The PDK used here is IHP SG13G2 with a modified .lib file: the timing, capacitance and power values were changed, while the .lef, .gds and wire RC files are unchanged. All results below are for the modified .lib, and differ from what the original PDK gives.

`src/rtl/pll_lock_supervisor.sv`:
```
// PLL lock supervisor: reset sequencing, lock qualification, retry/fault
// handling and dynamic phase-shift stepping, all in the CLKI domain.
module pll_lock_supervisor #(
    parameter int RST_HOLD_CYCLES = 20,
    parameter int LOCK_TIMEOUT    = 2000,
    parameter int STABLE_CYCLES   = 200,
    parameter int MAX_RETRIES     = 3,
    parameter int STEP_GAP        = 4
) (
    input  logic       CLKI,
    input  logic       RSTN,
    input  logic       LOCK,
    input  logic       CLR_FAULT,
    input  logic       PH_REQ,
    input  logic [1:0] PH_SEL,
    input  logic       PH_DIR,
    input  logic [3:0] PH_STEPS,
    output logic       PLL_RST,
    output logic       READY,
    output logic       FAULT,
    output logic [1:0] RETRY_CNT,
    output logic       PH_BUSY,
    output logic       PH_DONE,
    output logic [1:0] PHASESEL,
    output logic       PHASEDIR,
    output logic       PHASESTEP
);

    localparam int MAX_A   = (RST_HOLD_CYCLES > LOCK_TIMEOUT) ?
                             RST_HOLD_CYCLES : LOCK_TIMEOUT;
    localparam int CNT_MAX = (MAX_A > STABLE_CYCLES) ?
                             MAX_A : STABLE_CYCLES;
    localparam int CNT_W   = $clog2(CNT_MAX + 1);
    localparam int GAP_W   = (STEP_GAP > 1) ? $clog2(STEP_GAP) : 1;

    localparam logic [CNT_W-1:0] HOLD_END    = CNT_W'(RST_HOLD_CYCLES - 1);
    localparam logic [CNT_W-1:0] TIMEOUT_END = CNT_W'(LOCK_TIMEOUT - 1);
    localparam logic [CNT_W-1:0] STABLE_END  = CNT_W'(STABLE_CYCLES);
    localparam logic [CNT_W-1:0] CNT_SAT     = CNT_W'(CNT_MAX);
    localparam logic [GAP_W-1:0] GAP_END     = GAP_W'(STEP_GAP - 1);
    localparam logic [1:0]       RETRY_MAX   = 2'(MAX_RETRIES);

    typedef enum logic [2:0] {
        S_HOLD,
        S_WAIT,
        S_STABLE,
        S_RUN,
        S_PHASE,
        S_FAULT
    } state_t;

    typedef enum logic [1:0] {
        P_SETUP,
        P_HIGH,
        P_LOW
    } step_t;

    state_t           state_q;
    step_t            step_q;
    logic [CNT_W-1:0] cnt_q;
    logic [CNT_W-1:0] cnt_inc;
    logic [GAP_W-1:0] gap_q;
    logic [3:0]       rem_q;
    logic [1:0]       lock_sync_q;
    logic             lock_s;

    logic       pll_rst_q;
    logic       ready_q;
    logic       fault_q;
    logic [1:0] retry_q;
    logic       ph_busy_q;
    logic       ph_done_q;
    logic [1:0] phasesel_q;
    logic       phasedir_q;
    logic       phasestep_q;

    // LOCK comes straight from the PLL analog macro; two flops before use.
    always_ff @(posedge CLKI or negedge RSTN) begin
        if (!RSTN) begin
            lock_sync_q <= 2'b00;
        end else begin
            lock_sync_q <= {lock_sync_q[0], LOCK};
        end
    end

    assign lock_s  = lock_sync_q[1];
    assign cnt_inc = (cnt_q == CNT_SAT) ? cnt_q : cnt_q + CNT_W'(1);

    always_ff @(posedge CLKI or negedge RSTN) begin
        if (!RSTN) begin
            state_q     <= S_HOLD;
            step_q      <= P_SETUP;
            cnt_q       <= '0;
            gap_q       <= '0;
            rem_q       <= 4'd0;
            pll_rst_q   <= 1'b1;
            ready_q     <= 1'b0;
            fault_q     <= 1'b0;
            retry_q     <= 2'd0;
            ph_busy_q   <= 1'b0;
            ph_done_q   <= 1'b0;
            phasesel_q  <= 2'd0;
            phasedir_q  <= 1'b0;
            phasestep_q <= 1'b0;
        end else begin
            ph_done_q <= 1'b0;
            unique case (state_q)
                S_HOLD: begin
                    pll_rst_q <= 1'b1;
                    ready_q   <= 1'b0;
                    if (cnt_q == HOLD_END) begin
                        state_q   <= S_WAIT;
                        pll_rst_q <= 1'b0;
                        cnt_q     <= '0;
                    end else begin
                        cnt_q <= cnt_inc;
                    end
                end
                S_WAIT: begin
                    // Lock is tested first so it wins on the timeout cycle.
                    if (lock_s) begin
                        state_q <= S_STABLE;
                        cnt_q   <= '0;
                    end else if (cnt_q == TIMEOUT_END) begin
                        pll_rst_q <= 1'b1;
                        cnt_q     <= '0;
                        if (retry_q == RETRY_MAX) begin
                            state_q <= S_FAULT;
                            fault_q <= 1'b1;
                        end else begin
                            state_q <= S_HOLD;
                            retry_q <= retry_q + 2'd1;
                        end
                    end else begin
                        cnt_q <= cnt_inc;
                    end
                end
                S_STABLE: begin
                    if (!lock_s) begin
                        state_q <= S_WAIT;
                        cnt_q   <= '0;
                    end else if (cnt_q == STABLE_END) begin
                        state_q <= S_RUN;
                        ready_q <= 1'b1;
                        retry_q <= 2'd0;
                        cnt_q   <= '0;
                    end else begin
                        cnt_q <= cnt_inc;
                    end
                end
                S_RUN: begin
                    if (!lock_s) begin
                        state_q   <= S_HOLD;
                        cnt_q     <= '0;
                        pll_rst_q <= 1'b1;
                        ready_q   <= 1'b0;
                    end else if (PH_REQ) begin
                        state_q    <= S_PHASE;
                        step_q     <= P_SETUP;
                        gap_q      <= '0;
                        rem_q      <= PH_STEPS;
                        phasesel_q <= PH_SEL;
                        phasedir_q <= PH_DIR;
                        ph_busy_q  <= 1'b1;
                    end
                end
                S_PHASE: begin
                    if (!lock_s) begin
                        state_q     <= S_HOLD;
                        cnt_q       <= '0;
                        pll_rst_q   <= 1'b1;
                        ready_q     <= 1'b0;
                        ph_busy_q   <= 1'b0;
                        phasestep_q <= 1'b0;
                    end else if (rem_q == 4'd0) begin
                        // Only reached for a zero-step request.
                        state_q   <= S_RUN;
                        ph_busy_q <= 1'b0;
                        ph_done_q <= 1'b1;
                    end else if (gap_q != GAP_END) begin
                        gap_q <= gap_q + GAP_W'(1);
                    end else begin
                        gap_q <= '0;
                        unique case (step_q)
                            P_SETUP: begin
                                step_q      <= P_HIGH;
                                phasestep_q <= 1'b1;
                            end
                            P_HIGH: begin
                                step_q      <= P_LOW;
                                phasestep_q <= 1'b0;
                            end
                            P_LOW: begin
                                if (rem_q == 4'd1) begin
                                    state_q   <= S_RUN;
                                    ph_busy_q <= 1'b0;
                                    ph_done_q <= 1'b1;
                                end else begin
                                    step_q <= P_SETUP;
                                end
                                rem_q <= rem_q - 4'd1;
                            end
                            default: begin
                                step_q <= P_SETUP;
                            end
                        endcase
                    end
                end
                S_FAULT: begin
                    pll_rst_q <= 1'b1;
                    ready_q   <= 1'b0;
                    fault_q   <= 1'b1;
                    if (CLR_FAULT) begin
                        state_q <= S_HOLD;
                        cnt_q   <= '0;
                        fault_q <= 1'b0;
                        retry_q <= 2'd0;
                    end
                end
                default: begin
                    state_q <= S_HOLD;
                    cnt_q   <= '0;
                end
            endcase
        end
    end

    assign PLL_RST   = pll_rst_q;
    assign READY     = ready_q;
    assign FAULT     = fault_q;
    assign RETRY_CNT = retry_q;
    assign PH_BUSY   = ph_busy_q;
    assign PH_DONE   = ph_done_q;
    assign PHASESEL  = phasesel_q;
    assign PHASEDIR  = phasedir_q;
    assign PHASESTEP = phasestep_q;

endmodule

```
`config.mk`:
```
export PLATFORM = ihp-sg13g2
export DESIGN_NAME = pll_lock_supervisor
export DESIGN_NICKNAME = d
export VERILOG_FILES = /design/src/rtl/pll_lock_supervisor.sv
export SDC_FILE = /design/constraint.sdc
export NUM_CORES = 1
export LEC_CHECK = 0
export BUFFER_PORTS_ARGS = -buffer_cell sg13g2_buf_2
export CAP_MARGIN = 20
export CORE_MARGIN = 24
export CORE_UTILIZATION = 30
export CTS_CLUSTER_DIAMETER = 40
export DETAILED_ROUTE_END_ITERATION = 8
export LIB_FILES = /design/modified/sg13g2_stdcell_typ_1p20V_25C.lib
export PLACE_DENSITY = 0.45
export SKIP_LAST_GASP = 1
export SLEW_MARGIN = 10
export SYNTH_ARGS = -nofsm -noshare
export SYNTH_HDL_FRONTEND = slang
export SYNTH_SLANG_ARGS = --single-unit
```
`constraint.sdc`:
```
create_clock -name CLKI -period 3.9 [get_ports CLKI]
set_input_delay 0.39 -clock CLKI [delete_from_list [all_inputs] [get_ports CLKI]]
set_output_delay 0.39 -clock CLKI [all_outputs]
set_load 0.02 [all_outputs]
```
`ihp-sg13g2_excerpts/config.mk`:
```
# Some lines of ihp-sg13g2/config.mk
# A value set with ?= is a default, which the design's own settings replace.
export DONT_USE_CELLS += \
sg13g2_lgcp_1 \
sg13g2_sighold \
sg13g2_slgcp_1 \
sg13g2_dfrbp_2
export MIN_ROUTING_LAYER    ?= Metal2
export MAX_ROUTING_LAYER    ?= Metal5
```
`ihp-sg13g2_excerpts/tech.lef`:
```
# Some lines of ihp-sg13g2/lef/sg13g2_tech.lef
LAYER Metal1
  TYPE ROUTING ;
  DIRECTION HORIZONTAL ;
  PITCH 0.42 ;
  WIDTH 0.16 ;
END Metal1
LAYER Metal2
  TYPE ROUTING ;
  DIRECTION VERTICAL ;
  PITCH 0.48 ;
  WIDTH 0.20 ;
END Metal2
LAYER Metal3
  TYPE ROUTING ;
  DIRECTION HORIZONTAL ;
  PITCH 0.42 ;
  WIDTH 0.20 ;
END Metal3
LAYER Metal4
  TYPE ROUTING ;
  DIRECTION VERTICAL ;
  PITCH 0.48 ;
  WIDTH 0.20 ;
END Metal4
LAYER Metal5
  TYPE ROUTING ;
  DIRECTION HORIZONTAL ;
  PITCH 0.42 ;
  WIDTH 0.20 ;
END Metal5
# Some lines of ihp-sg13g2/lef/sg13g2_stdcell.lef
SITE CoreSite
  CLASS CORE ;
  SIZE 0.48 BY 3.78 ;
END CoreSite
```
`ihp-sg13g2_excerpts/setRC.tcl`:
```
# Some lines of ihp-sg13g2/setRC.tcl
# Resistance in kohm and capacitance in pF, per um of wire. Final timing uses extracted values instead.
set_layer_rc -layer Metal2 -resistance 2.53519E-03 -capacitance 1.69121E-04
set_layer_rc -layer Metal3 -resistance 1.54329E-03 -capacitance 1.82832E-04
set_layer_rc -layer Metal4 -resistance 6.31424E-04 -capacitance 1.66454E-04
set_layer_rc -layer Metal5 -resistance 6.84051E-04 -capacitance 8.57431E-05
set_wire_rc -signal -resistance 2.07259E-03 -capacitance 1.73072E-04
set_wire_rc -clock -resistance 2.48603E-03 -capacitance 1.44812E-04
```
`ihp-sg13g2_excerpts/modified/cells.lib`:
```
/* Modified .lib (not the original IHP SG13G2 values) */
/* An excerpt, not the whole library; the values are the modified ones that the flow read. Cells:
   for some kinds of gate, the type with the most instances after synthesis of the first run. It
   also covers part of the worst setup path after layout of the first run. Some of that path's arcs
   have their delay table, with only the index points near the path's slews and loads. Of an arc's
   conditions, only those that set its delay on the path are kept. Further tables are examples, with
   their first few index points only. Everything else is left out. */
/* /design/modified/sg13g2_stdcell_typ_1p20V_25C.lib (modified) */
library (sg13g2_stdcell_typ_1p20V_25C) {
  delay_model : table_lookup;
  capacitive_load_unit (1,pf);
  leakage_power_unit : "1pW";
  time_unit : "1ns";
  voltage_unit : "1V";
  nom_voltage : 1.2;
  power_lut_template (POWER_7x7ds1) {
    variable_1 : input_transition_time;
    variable_2 : total_output_net_capacitance;
  }
  lu_table_template (TIMING_DELAY_7x7ds1) {
    variable_1 : input_net_transition;
    variable_2 : total_output_net_capacitance;
  }
  power_lut_template (passive_POWER_7x1ds1) {
    variable_1 : input_transition_time;
  }
  cell (sg13g2_a21oi_1) {
    area : 9.072;
    cell_leakage_power : 91.5816;
    pin (Y) {
      direction : "output";
      function : "!((A1*A2)+B1)";
      max_capacitance : 0.3;
      timing () {
        related_pin : "A1";
        timing_sense : negative_unate;
        timing_type : combinational;
        cell_rise (TIMING_DELAY_7x7ds1) {
          index_1 ("0.0186, 0.0966");
          index_2 ("0.001, 0.0234, 0.039");
          values ( \
            "0.0501939, 0.191212, 0.287548", \
            "0.0777331, 0.225943, 0.322732" \
          );
        }
      }
    }
    pin (A1) {
      direction : "input";
      capacitance : 0.00337559;
    }
    pin (A2) {
      direction : "input";
      capacitance : 0.00341543;
    }
    pin (B1) {
      direction : "input";
      capacitance : 0.00322368;
    }
  }
  cell (sg13g2_and2_1) {
    area : 9.072;
    cell_leakage_power : 68.805;
    pin (X) {
      direction : "output";
      function : "(A*B)";
      max_capacitance : 0.3;
      timing () {
        related_pin : "B";
        timing_sense : positive_unate;
        timing_type : combinational;
        cell_rise (TIMING_DELAY_7x7ds1) {
          index_1 ("0.0966, 0.174, 0.3294");
          index_2 ("0.001, 0.0234");
          values ( \
            "0.0926216, 0.155987", \
            "0.111803, 0.176258", \
            "0.13947, 0.206222" \
          );
        }
      }
    }
    pin (A) {
      direction : "input";
      capacitance : 0.00335618;
    }
    pin (B) {
      direction : "input";
      capacitance : 0.00334768;
    }
  }
  cell (sg13g2_buf_1) {
    area : 7.2576;
    cell_leakage_power : 79.4282;
    pin (X) {
      direction : "output";
      function : "A";
      max_capacitance : 0.3;
      timing () {
        related_pin : "A";
        timing_sense : positive_unate;
        timing_type : combinational;
        cell_rise (TIMING_DELAY_7x7ds1) {
          index_1 ("0.0186, 0.0966");
          index_2 ("0.039, 0.0648, 0.108");
          values ( \
            "0.18908, 0.274675, 0.417653", \
            "0.229521, 0.314981, 0.458179" \
          );
        }
      }
    }
    pin (A) {
      direction : "input";
      capacitance : 0.00312348;
    }
  }
  cell (sg13g2_dfrbpq_1) {
    area : 48.9888;
    cell_leakage_power : 469.675;
    pin (Q) {
      direction : "output";
      function : "IQ";
      max_capacitance : 0.3;
      timing () {
        related_pin : "CLK";
        timing_sense : non_unate;
        timing_type : rising_edge;
        cell_fall (TIMING_DELAY_7x7ds1) {
          index_1 ("0.0186, 0.0966");
          index_2 ("0.0234, 0.039, 0.0648");
          values ( \
            "0.267671, 0.311976, 0.3851", \
            "0.315972, 0.360452, 0.433537" \
          );
        }
      }
    }
    pin (CLK) {
      direction : "input";
      capacitance : 0.00357289;
      internal_power () {
        rise_power (passive_POWER_7x1ds1) {
          index_1 ("0.0186, 0.0966");
          values ( \
            "0.0086165, 0.00831519" \
          );
        }
      }
    }
    pin (D) {
      direction : "input";
      capacitance : 0.00183131;
    }
    pin (RESET_B) {
      direction : "input";
      capacitance : 0.00656179;
    }
    ff (IQ,IQN) {
      clear : "RESET_B'";
      clocked_on : "CLK";
      next_state : "D";
    }
  }
  cell (sg13g2_inv_1) {
    area : 5.4432;
    cell_leakage_power : 32.7617;
    pin (Y) {
      direction : "output";
      function : "!(A)";
      max_capacitance : 0.3;
      timing () {
        related_pin : "A";
        timing_sense : negative_unate;
        timing_type : combinational;
        cell_rise (TIMING_DELAY_7x7ds1) {
          index_1 ("0.0186, 0.0966");
          index_2 ("0.001, 0.0234, 0.039");
          values ( \
            "0.0195365, 0.0806521, 0.12173", \
            "0.0378417, 0.12101, 0.163725" \
          );
        }
      }
    }
    pin (A) {
      direction : "input";
      capacitance : 0.00358431;
    }
  }
  cell (sg13g2_mux2_1) {
    area : 18.144;
    cell_leakage_power : 238.949;
    pin (X) {
      direction : "output";
      function : "(!S*A0)+(S*A1)";
      max_capacitance : 0.3;
      timing () {
        related_pin : "S";
        timing_sense : negative_unate;
        timing_type : combinational;
        when : "(A0 * !A1)";
        cell_rise (TIMING_DELAY_7x7ds1) {
          index_1 ("0.0186, 0.0966");
          index_2 ("0.001, 0.0234");
          values ( \
            "0.124807, 0.199588", \
            "0.160772, 0.235666" \
          );
        }
      }
    }
    pin (A0) {
      direction : "input";
      capacitance : 0.00300299;
    }
    pin (A1) {
      direction : "input";
      capacitance : 0.00311538;
    }
    pin (S) {
      direction : "input";
      capacitance : 0.00545433;
    }
  }
  cell (sg13g2_nand2_1) {
    area : 7.2576;
    cell_leakage_power : 69.0588;
    pin (Y) {
      direction : "output";
      function : "!(A*B)";
      max_capacitance : 0.3;
    }
    pin (A) {
      direction : "input";
      capacitance : 0.00274163;
    }
    pin (B) {
      direction : "input";
      capacitance : 0.00282921;
    }
  }
  cell (sg13g2_nand3_1) {
    area : 9.072;
    pin (Y) {
      direction : "output";
      function : "!(A*B*C)";
      max_capacitance : 0.3;
      timing () {
        related_pin : "C";
        timing_sense : negative_unate;
        timing_type : combinational;
        cell_fall (TIMING_DELAY_7x7ds1) {
          index_1 ("0.174, 0.3294");
          index_2 ("0.001, 0.0234");
          values ( \
            "0.129856, 0.325238", \
            "0.160224, 0.384058" \
          );
        }
      }
    }
    pin (A) {
      direction : "input";
      capacitance : 0.00273578;
    }
    pin (B) {
      direction : "input";
      capacitance : 0.00285902;
    }
    pin (C) {
      direction : "input";
      capacitance : 0.00283021;
    }
  }
  cell (sg13g2_nor2_1) {
    area : 7.2576;
    cell_leakage_power : 49.7541;
    pin (Y) {
      direction : "output";
      function : "!(A+B)";
      max_capacitance : 0.3;
      timing () {
        related_pin : "B";
        timing_sense : negative_unate;
        timing_type : combinational;
        cell_rise (TIMING_DELAY_7x7ds1) {
          index_1 ("0.0186, 0.0966, 0.174");
          index_2 ("0.001, 0.0234, 0.039");
          values ( \
            "0.042178, 0.199782, 0.306993", \
            "0.0693988, 0.241794, 0.349123", \
            "0.0841023, 0.281374, 0.390236" \
          );
        }
      }
      internal_power () {
        related_pin : "B";
        rise_power (POWER_7x7ds1) {
          index_1 ("0.0186, 0.0966");
          index_2 ("0.001, 0.0234");
          values ( \
            "0.00109499, 0.00129979", \
            "0.00105409, 0.00117563" \
          );
        }
      }
    }
    pin (A) {
      direction : "input";
      capacitance : 0.0040441;
    }
    pin (B) {
      direction : "input";
      capacitance : 0.00388235;
    }
  }
  cell (sg13g2_o21ai_1) {
    area : 9.072;
    cell_leakage_power : 60.7872;
    pin (Y) {
      direction : "output";
      function : "!((A1+A2)*B1)";
      max_capacitance : 0.3;
      timing () {
        related_pin : "A1";
        timing_sense : negative_unate;
        timing_type : combinational;
        cell_rise (TIMING_DELAY_7x7ds1) {
          index_1 ("0.0186, 0.0966, 0.174");
          index_2 ("0.001, 0.0234, 0.039");
          values ( \
            "0.0688467, 0.230336, 0.340914", \
            "0.0982087, 0.263713, 0.374582", \
            "0.117301, 0.292278, 0.403553" \
          );
        }
      }
      internal_power () {
        related_pin : "B1";
        rise_power (POWER_7x7ds1) {
          index_1 ("0.0186, 0.0966, 0.174");
          index_2 ("0.001, 0.0234, 0.039");
          values ( \
            "0.00165709, 0.00215961, 0.00215215", \
            "0.00150703, 0.00192866, 0.00196679", \
            "0.00165211, 0.00178712, 0.00192054" \
          );
        }
      }
    }
    pin (A1) {
      direction : "input";
      capacitance : 0.00364127;
    }
    pin (A2) {
      direction : "input";
      capacitance : 0.00360785;
    }
    pin (B1) {
      direction : "input";
      capacitance : 0.0034664;
    }
  }
  cell (sg13g2_or4_1) {
    area : 14.5152;
    cell_leakage_power : 107.975;
    pin (X) {
      direction : "output";
      function : "(A+B+C+D)";
      max_capacitance : 0.3;
      timing () {
        related_pin : "A";
        timing_sense : positive_unate;
        timing_type : combinational;
        cell_rise (TIMING_DELAY_7x7ds1) {
          index_1 ("0.0186, 0.0966");
          index_2 ("0.001, 0.0234");
          values ( \
            "0.08106, 0.164629", \
            "0.132756, 0.216142" \
          );
        }
      }
    }
    pin (A) {
      direction : "input";
      capacitance : 0.00238082;
    }
    pin (B) {
      direction : "input";
      capacitance : 0.00229738;
    }
    pin (C) {
      direction : "input";
      capacitance : 0.00226724;
    }
    pin (D) {
      direction : "input";
      capacitance : 0.00219171;
    }
  }
  cell (sg13g2_xor2_1) {
    area : 14.5152;
    cell_leakage_power : 107.194;
    pin (X) {
      direction : "output";
      function : "(A^B)";
      max_capacitance : 0.3;
      timing () {
        related_pin : "A";
        timing_sense : non_unate;
        timing_type : combinational;
        cell_rise (TIMING_DELAY_7x7ds1) {
          index_1 ("0.0186, 0.0966");
          index_2 ("0.001, 0.0234");
          values ( \
            "0.0563772, 0.18304", \
            "0.083846, 0.214816" \
          );
        }
      }
    }
    pin (A) {
      direction : "input";
      capacitance : 0.0052282;
    }
    pin (B) {
      direction : "input";
      capacitance : 0.00467341;
    }
  }
}
```
The following results are with the modified .lib, not the original.
-- Word-level counts from Yosys, hierarchy flattened
Cells that the tools add are included.
- $add $sub $neg: 4
- equality and inequality tests: 39
- muxes and demuxes: 82
- reductions and logical operators: 22
- operators by type and width (operator ; number):
    11-bit 2-to-1 mux ; 8
    11-bit case mux with 5 select lines ; 1
    3-bit 2-to-1 mux ; 14
    2-bit != test (second input constant) ; 18
    2-bit 2-to-1 mux ; 15
    1-bit 2-to-1 mux ; 27
    4-bit 2-to-1 mux ; 6
    11-bit equality test (second input constant) ; 2
    7-bit AND reduction ; 3
    3-bit case mux with 6 select lines ; 1
    4-bit AND reduction ; 4
    3-bit != test (second input constant) ; 4
    4-bit != test (second input constant) ; 3
    2-bit case mux with 3 select lines ; 2
    11-bit by 1-bit adder with 11-bit output (second input constant) ; 1
    11-bit by 5-bit equality test with 1-bit output (second input constant) ; 1
    11-bit by 8-bit equality test with 1-bit output (second input constant) ; 1
    2-bit case mux with 2 select lines ; 2
    4-bit case mux with 2 select lines ; 1
    8-bit AND reduction ; 1
    3-bit by 2-bit equality test with 1-bit output (second input constant) ; 2
    3-bit equality test (second input constant) ; 2
    1-bit case mux with 2 select lines ; 3
    6-bit AND reduction ; 1
    19 further kinds ; 24
- flip-flop bits (word level): 35
- output and inout bits: 11

-- Logic depth before layout (Yosys ltp)
Gate-level depths: netlist of the first run.
- depth after elaboration: 7
- gate-level depth with buffers: 9

-- Worst setup path before layout of the first run
OpenSTA, ideal clock, no wires.
- path kind: register to register
- start: register cnt_q[0]
- end: register state_q[2]
- setup time: 0.159 ns
- arrival: 1.451 ns
- data required time: 3.741 ns
- slack: 2.290 ns
- stages on the path, launching flop included: 7
- path buffers: 0
- clock period less this slack: 1.610 ns
- path through: dfrbpq_1 and4_2 nand4_1 and2_1 a21o_1 nor3_2 mux2_1
- longest elaborated chain between the ends: 3
- ends and longest elaborated chain (what ; line ; source):
    from (decl) ; 60 ; logic [CNT_W-1:0] cnt_q;
    from (signal assigned) ; 116 ; cnt_q <= cnt_inc;
    from (signal assigned) ; 135 ; cnt_q <= cnt_inc;
    from (signal assigned) ; 148 ; cnt_q <= cnt_inc;
    11-bit by 8-bit equality test with 1-bit output, or another cell as far along ; 142 ; end else if (cnt_q == STABLE_END) begin
    3-bit != test (no source line) / 2-bit != test (equally long branches) ; - ;
    8-bit AND reduction (no source line) (*) ; - ;
    to (signal assigned) ; 140 ; state_q <= S_WAIT;
    to (signal assigned) ; 143 ; state_q <= S_RUN;
    to (signal assigned) ; 153 ; state_q <= S_HOLD;
    to (decl) ; 58 ; state_t state_q;
Mark *: on every way between the ends. The rest lies on a longest branch, timed or not.
A chain may end at the register's enable or synchronous reset.

-- Worst setup path after layout of the first run
- start: register state_q[0]
- end: register state_q[2]
- longest elaborated chain between the ends: 3
- ends and longest elaborated chain (what ; line ; source):
    from (signal assigned) ; 91 ; state_q <= S_HOLD;
    from (signal assigned) ; 112 ; state_q <= S_WAIT;
    from (signal assigned) ; 122 ; state_q <= S_STABLE;
    3-bit equality test, or another cell as far along ; 107 ; unique case (state_q)
    4-bit != test (no source line), or another cell as far along ; - ;
    8-bit AND reduction (no source line) ; - ;
Parallel ways exist; a longest one is shown, timed or not.

-- Cells and area after synthesis of the first run, for the excerpt's cell types
- instances and area (library cell ; number ; area (um^2)):
    o21ai_1 ; 38 ; 344.7
    dfrbpq_1 ; 35 ; 1714.6
    nor2_1 ; 31 ; 225.0
    nand2_1 ; 20 ; 145.2
    a21oi_1 ; 15 ; 136.1
    inv_1 ; 15 ; 81.6
    and2_1 ; 8 ; 72.6
    mux2_1 ; 7 ; 127.0
    nand3_1 ; 7 ; 63.5
    buf_1 ; 7 ; 50.8
    or4_1 ; 3 ; 43.5
    xor2_1 ; 3 ; 43.5
    types not in the excerpt (21) ; 71 ; 778.2
    all cells ; 260 ; 3826.4

-- Cell delays on the worst setup path of the routed design of the first run
Extracted parasitics: loads include the wires, and delays are computed at the effective capacitance, not at the whole load.
- path kind: register to register
- clock arrival at the launching flip-flop: 0.3074 ns
- arc by arc (library cell ; pins ; edge in and out ; wire delay to the input (ns) ; slew at the input (ns) ; load capacitance (pF) ; arc delay (ns) ; arrival at the output (ns)):
    dfrbpq_1 ; CLK to Q ; rise to fall ; 0.0000 ; 0.0582 ; 0.0329 ; 0.3188 ; 0.6262
    buf_1 ; A to X ; fall to fall ; 0.0004 ; 0.1358 ; 0.0397 ; 0.2252 ; 0.8519
    nor2_2 ; A to Y ; fall to rise ; 0.0003 ; 0.1527 ; 0.0284 ; 0.2018 ; 1.0539
    and2_1 ; B to X ; rise to rise ; 0.0002 ; 0.1749 ; 0.0080 ; 0.1322 ; 1.1863
    buf_1 ; A to X ; rise to rise ; 0.0001 ; 0.0431 ; 0.0404 ; 0.2058 ; 1.3922
    nand3_1 ; C to Y ; rise to fall ; 0.0003 ; 0.2017 ; 0.0092 ; 0.2086 ; 1.6011
    nor2_1 ; B to Y ; fall to rise ; 0.0001 ; 0.1616 ; 0.0091 ; 0.1514 ; 1.7526
    nor3_2 ; A to Y ; rise to fall ; 0.0001 ; 0.1314 ; 0.0221 ; 0.1207 ; 1.8734
    mux2_1 ; S to X ; fall to rise ; 0.0003 ; 0.0806 ; 0.0037 ; 0.1625 ; 2.0362
- arrival: 2.0362 ns
- data required time: 4.0592 ns
- slack: 2.0230 ns

The following results are with the modified .lib, not the original.
==> results.cfg, run 1 <==
[route]
wl_metal3_um = 3780
vias_per_cell = 6.44
wl_per_cell_um = 24.0
drtAntennaViolNets = 0
wl_metal2_um = 3410
wl_metal4_um = 112
drt_iter0_markers = 118
vias = 1957
drcViolationCount = 0
wl_um = 7300
dr.pass1.iters = 4

[logic_synthesis]
muxShareOfSynthArea_pct = 3.32
syn_inst = 260
syn_avg_cell_area_um2 = 14.7
synth_xor_area_share_pct = 1.90
synth_fp_nets = 272
synth_comb_area_leader = simple AND/OR/NAND/NOR gates
synthDistinctLibCells = 33
synth-simple-area-share_pct = 28.2
syn-cell-area_um2 = 3830
ys.warnings.count = 1
synth_compound_area_share_pct = 17.4
yosysSeqAreaShare_pct = 44.8
ys_seq_elements = 35

[placement]
hpwl_um = 5670
numPortBuffers = 22
gp_congestion = 0.493
place_area_um2 = 4070
dp_slack_ns = 2.05

[floorplanning]
die_w_um = 161
row_count = 29
dieArea_um2 = 25900
die_h_um = 161
boundaryPins = 23
core_area_um2 = 12400
n_tap_cell = 0
initial_utilization_pct = 30.9

[layout]
drive_above_1_share_pct = 14.5
n_antenna_cell = 0
final_common_cell = o21ai_1
final_core_util_pct = 34.4
final_area_um2 = 4250
final_cell_mix = o21ai_1, dfrbpq_1, nor2_1, buf_2, nand2_1
syn_to_final_growth_pct = 11.0
nets = 313

[grt]
track_usage_pct = 4.13
grt_overflow = 0
grt_pass1_wl_um = 12100
grt_antenna_before_repair = 0
grt_pass1_vias = 2048
grt_max_degree = 9

[critical_path]
required_ns = 4.06
cp_cell_sequence = buf_1 > nor2_2 > and2_1 > buf_1 > nand3_1 > nor2_1 > nor3_2 > mux2_1
startpoint = state_q[0]
crit_buf_inv = 2
r2r_start = state_q[0]
cp_max_fo = 8
slowest_delay_ns = 0.32
path_delay_family = simple AND/OR/NAND/NOR gates
arrival_ns = 2.04
slowest_stage = dfrbpq_1
end_kind = flop
crit_top_cell = buf_1
critPathKind = flop to flop
worstSetupStartpointType = flop

[power]
power_density_nw_per_um2 = 128
finalPower_uw = 544
p_leak_nw = 451
irDropWorstVdd_mv = 1.16

[sta]
fmax_mhz = 533
relSlewSlack_pct = 80.7
clock_skew_ns = 0.00751
min_period_over_period_pct = 48.1
setup_tns_ns = 0
drv_fanout = 0
setup_ws_ns = 2.02
drv_slew = 0
layout_min_cycle_time_ns = 1.88
finalHoldViolCount = 0
grt_setup_unrepaired = no
finalSetupViolations = 0
worst_pin_slew_ns = 0.484

[outcome]
status = completed

[clocking]
cts_tree = done
clock_sinks = 35
clkSlewWorstSetupHoldPaths_ns = 0.06
htreeDepth = 3
ctsRootBufferMaster = buf_4
clkLatencyLatePin_ns = 0.31
cts_buffer_depth = 2
cts_buffers = 9
cts_resized = 0
post-cts-setup-buffers = 0
hold_buffers = 0

[worst_hold_path]
min_path_type = input port to flop
min_from = LOCK

[run]
cap_violations = 0
Yosys cell counts:
cell type  instances  area (um2)
o21ai_1           38         345
dfrbpq_1          35        1710
nor2_1            31         225
nand2_1           20         145
a21oi_1           15         136
inv_1             15        81.6
nor3_1            12         109
a21o_1             9         114
and2_1             8        72.6
nand2b_1           8        72.6
buf_1              7        50.8
mux2_1             7         127
nand3_1            7        63.5
nand4_1            5        54.4
nor2b_1            5        45.4
a22oi_1            4        43.4
nor2_2             4        43.5
nor4_1             4        43.5
or2_1              3        27.2
or4_1              3        43.5
xor2_1             3        43.5
a221oi_1           2        29.0
and4_1             2        29.0
buf_2              2        18.1
nand3b_1           2        25.4
xnor2_1            2        29.0
and2_2             1        10.9
and3_1             1        12.7
and4_2             1        16.3
buf_4              1        14.5
nor3_2             1        16.3
or2_2              1        10.9
or3_1              1        12.7
cells by family (layout without fill, tap and decap cells):
logic type	Yosys count	count (layout)
compound gates	68	68
xor+xnor	5	5
buf+inv	25	69
flops	35	35
mux	7	7
simple gates	120	120
state kept, by name (all words and copies together) (netlist names):
signal	cells
FAULT	1
state_q	3
gap_q	2
step_q	2
lock_sync_q	2
cnt_q	11
PHASEDIR	1
PHASESEL	2
RETRY_CNT	2
PH_DONE	1
READY	1
PH_BUSY	1
PLL_RST	1
rem_q	4
PHASESTEP	1
per-stage QoR:
| stage | hold WS (ns) | cells |
|---|---|---|
| floorplan | 0.239 | 260 |
| global placement | 0.240 | 290 |
| detailed placement | 0.244 | 290 |
| CTS | 0.167 | 304 |
| global route | 0.150 | 304 |
| finish | 0.182 | 304 |
worst paths after layout:
path | slack, ns | cells past startpoint | end
max in group asynchronous | 2.75 | 3 | PHASESTEP
min | 0.18 | 1 | lock_sync_q[0]
min in group asynchronous | 0.35 | 1 | cnt_q[0]
max | 2.02 | 8 | state_q[2]
min reg2reg | 0.27 | 0 | lock_sync_q[1]
max reg2reg | 2.02 | 8 | state_q[2]
where the power goes:
group | switching (mW) | internal [mW] | total [mW]
registers | 0.000713 | 0.364 | 0.365
logic | 0.00945 | 0.00252 | 0.0120
clock network | 0.109 | 0.0576 | 0.167
total | 0.119 | 0.425 | 0.544
cell type report:
type,instances,area (um2)
Inverter,15,81.6
Timing Repair Buffer,40,330
Fill cell,822,8120
Clock buffer,14,176
Sequential cell,35,1710
Multi-Input combinational cell,200,1950
routing by layer:
metal	vias up	global-route usage, %	part of all wire [%]
Metal2	919	8.93	47
Metal3	24	7.64	52
Metal4	0	0.0695	1.5
Metal5	-	0	0
Metal1	1014	-	-
(Power assumes the default switching activity.)
==> run 2: changes to the inputs <==
--- a/config.mk
+++ b/config.mk
@@ -12,7 +12,7 @@
 export CTS_CLUSTER_DIAMETER = 40
 export DETAILED_ROUTE_END_ITERATION = 8
 export LIB_FILES = /design/modified/sg13g2_stdcell_typ_1p20V_25C.lib
-export PLACE_DENSITY = 0.45
+export PLACE_DENSITY = 0.47
 export SKIP_LAST_GASP = 1
 export SLEW_MARGIN = 10
 export SYNTH_ARGS = -nofsm -noshare
==> constraint.sdc (replaced) <==
create_clock -name CLKI -period 1.6 [get_ports CLKI]
set_input_delay 0.16 -clock CLKI [delete_from_list [all_inputs] [get_ports CLKI]]
set_output_delay 0.16 -clock CLKI [all_outputs]
set_load 0.02 [all_outputs]
The following results are with the modified .lib, not the original.
==> results.cfg, run 2 (synthesis gave the netlist of run 1 again) <==
[grt]
grt_pass1_vias = 2183
grtUsagemetal3_pct = 7.29
busiest_layer = Metal2
use_metal2_pct = 9.99
grt_max_degree = 9
grt_pass1_wl_um = 12700
grt_antenna_before_repair = 0
grtUsagemetal4_pct = 0.0695
grt_overflow = 0
track_usage_pct = 4.27

[route]
drcViolationCount = 0
drt_iter0_markers = 146
wl_um = 7870
dr.pass1.iters = 4
vias_per_cell = 5.83
wl_per_cell_um = 22.5
vias = 2040
drtAntennaViolNets = 0

[layout]
final_common_cell = buf_1
top_register = cnt_q
final_cell_mix = buf_1, o21ai_1, buf_2, nor2_1, dfrbpq_1
drive_above_1_share_pct = 18.9
reg_top3 = cnt_q x11, rem_q x4, state_q x3
largest_reg_flops = 11
stdcell_count = 350
nets = 359
n_antenna_cell = 0
seq_area_um2 = 1730
multi_input_area_um2 = 1980
nFillCells = 834
syn_to_final_growth_pct = 22.1

[floorplanning]
die_w_um = 161
die_h_um = 161
core_area_um2 = 12400
initial_utilization_pct = 30.9
boundaryPins = 23
row_count = 29
n_tap_cell = 0
dieArea_um2 = 25900

[clocking]
ctsRootBufferMaster = buf_4
clock_sinks = 35
cts_buffer_depth = 2
clkSlewWorstSetupHoldPaths_ns = 0.06
clkLatencyLatePin_ns = 0.31
htreeDepth = 3
cts_buffers = 9
cts_tree = done

[power]
clock_power_share_pct = 30.8
pwr-share-comb_pct = 2.4
finalPower_mw = 1.33
p_sw_uw = 295
power_density_nw_per_um2 = 285
p_leak_nw = 427
switching_share_pct = 22.1
seqPwrFrac_pct = 66.8
irDropWorstVdd_mv = 2.77
p_int_mw = 1.04

[sta]
fmax_mhz = 641
finalHoldViolCount = 0
hold_slack_ns = 0.0771
finalSetupViolations = 0
layout_min_cycle_time_ns = 1.56
drv_fanout = 0
grt_setup_unrepaired = yes
min_period_over_period_pct = 97.5
relSlewSlack_pct = 85.8
clock_skew_ns = 0.00867
worst_pin_slew_ns = 0.355
drv_slew = 0
setup_ws_ns = 0.0392

[critical_path]
worstSetupStartpointType = flop
required_ns = 1.76
critPathKind = flop to flop
arrival_ns = 1.72
cp_max_fo = 4
end_kind = flop

[worst_hold_path]
min_path_type = input port to flop

[placement]
placedCellCount = 321
gp_congestion = 0.498
hpwl_um = 6140
dp_slack_ns = -0.0223
numPortBuffers = 22

[outcome]
status = completed

[run]
cap_violations = 0
==> run 2: cell types whose count changed in the layout (fill, tap and decap cells not counted), sizes merged <==
cell	before	now
buf	54	99
dlygate4sd3	0	1
==> run 2: area by class of cell <==
cell class | instances | area share (%)
inverter | 15 | 1.75
multi-input combinational | 200 | 42.3
sequential | 35 | 37.0
clock buffer | 14 | 3.77
timing repair buffer | 86 | 15.1
==> run 2: path summary, 6_finish.rpt <==
kind	from	to	slack [ns]	cells past startpoint
worst max-delay path	cnt_q[2]	state_q[2]	0.04	6
worst min-delay path	PH_DIR	PHASEDIR	0.08	2
worst max register to register	cnt_q[2]	state_q[2]	0.04	6
worst min register to register	lock_sync_q[0]	lock_sync_q[1]	0.26	0
max in group asynchronous	RSTN	cnt_q[1]	0.94	2
min in group asynchronous	RSTN	state_q[1]	0.19	1
==> run 2: routing by layer <==
layer	wire length, um	vias to the layer above
Metal2	3940	901
Metal1	-	1112
Metal4	119	0
Metal5	0	-
Metal3	3800	27
==> run 2: worst max-delay path, cell delays in order (launching register included) <==
cell and delay (ns):
dfrbpq_2 0.28, and4_2 0.19, nand4_1 0.22, and2_2 0.14, a21o_1 0.14, nor3_2 0.21, mux2_1 0.22
==> run 2: stage by stage <==
step / utilization (%) / TNS [ns] / cell area [um2]
final: 37.8 / 0 / 4670
after global routing: 37.8 / -0.295 / 4670
after CTS: 36.6 / 0 / 4530
after detailed placement: 34.9 / -0.0673 / 4320
after global placement: 34.9 / -0.0699 / 4320
after floorplan: - / 0 / 3830
==> run 2: power groups by stage <==
stage / combinational (mW) / sequential (mW) / clock, mW
global placement: 0.0317 / 0.903 / 0
CTS: 0.0328 / 0.889 / 0.425
finish: 0.0317 / 0.891 / 0.411
detailed placement: 0.0316 / 0.903 / 0
global route: 0.0357 / 0.890 / 0.468
floorplan: 0.00595 / 0.903 / 0
==> run 2: timing repair <==
action	4_1_cts	5_1_grt
hold endpoints to repair	1	0
endpoints found under the setup margin	6	20
pin swaps	3	14
setup buffers	1	13
hold buffers	1	0
gates resized for setup	2	15
cloned	0	0
==> run 3: changes to the inputs <==
--- a/config.mk
+++ b/config.mk
@@ -12,7 +12,7 @@
 export CTS_CLUSTER_DIAMETER = 40
 export DETAILED_ROUTE_END_ITERATION = 8
 export LIB_FILES = /design/modified/sg13g2_stdcell_typ_1p20V_25C.lib
-export PLACE_DENSITY = 0.47
+export PLACE_DENSITY = 0.45
 export SKIP_LAST_GASP = 1
 export SLEW_MARGIN = 10
 export SYNTH_ARGS = -nofsm -noshare
==> constraint.sdc (replaced) <==
create_clock -name CLKI -period 1.7 [get_ports CLKI]
set_input_delay 0.17 -clock CLKI [delete_from_list [all_inputs] [get_ports CLKI]]
set_output_delay 0.17 -clock CLKI [all_outputs]
set_load 0.02 [all_outputs]
The following results are with the modified .lib, not the original.
==> results.cfg, run 3 (synthesis gave the netlist of run 1 again) <==
[sta]
setup_tns_ns = 0
fmax_mhz = 624
clock_skew_ns = 0.00802
layout_min_cycle_time_ns = 1.60
finalHoldViolCount = 0
min_period_over_period_pct = 94.3
drv_fanout = 0
worst_pin_slew_ns = 0.365
relSlewSlack_pct = 85.4
drv_slew = 0
finalSetupViolations = 0

[critical_path]
cp.depth = 6
slowest_delay_ns = 0.28
r2r_cells = 6
critPathKind = flop to flop
end_kind = flop
required_ns = 1.86
cp_max_fo = 4
slowest_stage = dfrbpq_1
path_delay_family = simple AND/OR/NAND/NOR gates
r2r_slack_ns = 0.1
worstSetupStartpointType = flop
crit_buf_inv = 0
cp_cell_sequence = and4_2 > nand4_1 > and2_1 > a21o_1 > nor3_2 > mux2_1
arrival_ns = 1.76

[power]
switching_share_pct = 21.1
pwr-share-comb_pct = 2.3
p_sw_uw = 261
power_density_nw_per_um2 = 278
p_leak_nw = 437
clock_power_share_pct = 29.9
p_int_uw = 977
seqPwrFrac_pct = 67.8
irDropWorstVdd_mv = 2.18
finalPower_mw = 1.24

[layout]
n_antenna_cell = 0
syn_to_final_growth_pct = 16.4
reg_top3 = cnt_q x11, rem_q x4, state_q x3
largest_reg_flops = 11
top_register = cnt_q
final_cell_mix = o21ai_1, buf_1, nor2_1, dfrbpq_1, buf_2
drive_above_1_share_pct = 16.9
nFillCells = 846
seq_area_um2 = 1730
multi_input_area_um2 = 1970
nets = 334
final_common_cell = o21ai_1
stdcell_count = 325

[placement]
hpwl_um = 5940
numPortBuffers = 22
placedCellCount = 308
gp_congestion = 0.495

[route]
wl_um = 7470
drcViolationCount = 0
wl_metal2_um = 3780
dr.pass1.iters = 4
wl_metal4_um = 32
vias_per_cell = 6.12
vias = 1990
drtAntennaViolNets = 0
wl_per_cell_um = 23.0
drt_iter0_markers = 114
wl_metal3_um = 3660

[floorplanning]
die_w_um = 161
core_area_um2 = 12400
row_count = 29
n_tap_cell = 0
initial_utilization_pct = 30.9
boundaryPins = 23
die_h_um = 161
dieArea_um2 = 25900

[outcome]
status = completed

[clocking]
cts_buffers = 9
cts_buffer_depth = 2
ctsRootBufferMaster = buf_4
cts_tree = done
htreeDepth = 3
clkSlewWorstSetupHoldPaths_ns = 0.05
clkLatencyLatePin_ns = 0.31
clock_sinks = 35

[grt]
track_usage_pct = 4.17
grt_overflow = 0
grt_pass1_wl_um = 12300
grt_antenna_before_repair = 0
grt_pass1_vias = 2124
grt_max_degree = 9

[run]
cap_violations = 0

[worst_hold_path]
min_path_cells = 2
min_path_type = input port to flop
## run 3: cell count changes in the layout (fill, tap and decap cells not counted), moves of 2 or more
cell	delta
dfrbpq_1	+2
buf_1	-19
dfrbpq_2	-2
buf_2	-5
## run 3: metal layers
metal / up-vias / track usage, % / share of wire (%)
Metal5: - / 0 / 0
Metal4: 0 / 0 / 0.43
Metal3: 17 / 7.30 / 49
Metal2: 908 / 9.61 / 51
Metal1: 1065 / - / -
## run 3: worst paths after layout
check                               start             end
setup / recovery                 cnt_q[0]      state_q[2]
hold / removal                  PH_SEL[1]     PHASESEL[1]
setup reg to reg                 cnt_q[0]      state_q[2]
hold reg to reg            lock_sync_q[0]  lock_sync_q[1]
max in group asynchronous            RSTN       step_q[1]
min in group asynchronous            RSTN        cnt_q[1]
## run 3: what timing repair did
| action | 4_1_cts | 5_1_grt |
|---|---|---|
| resized for setup | 0 | 10 |
| hold buffers | 1 | 0 |
| hold endpoints to repair | 1 | 0 |
| setup endpoints to repair | 0 | 11 |
| setup buffers | 0 | 2 |
## run 3: power groups by stage
| stage | sequential, mW | combinational, mW | clock (mW) |
|---|---|---|---|
| after floorplan | 0.850 | 0.00560 | 0 |
| after global placement | 0.851 | 0.0297 | 0 |
| after detailed placement | 0.850 | 0.0290 | 0 |
| after CTS | 0.838 | 0.0300 | 0.385 |
| after global routing | 0.838 | 0.0336 | 0.421 |
| final | 0.839 | 0.0290 | 0.370 |
## run 3: metrics by stage
stage                     hold WS, ns  worst slack [ns]  util (%)  cell area (um2)
after floorplan                 0.211            0.0903         -             3830
after detailed placement        0.240            0.0666      34.0             4210
final                          0.0969            0.0969      36.0             4450
after global placement          0.240            0.0553      34.0             4210
after global routing           0.0761          -0.00864      36.0             4450
after CTS                      0.0884            0.0413      35.6             4400
## run 3: layout make-up
class | count | area share, %
clock buffers | 14 | 3.95
inverters | 15 | 1.83
repair buffers | 61 | 11.2
multi-input cells | 200 | 44.2
flip-flops and latches | 35 | 38.8
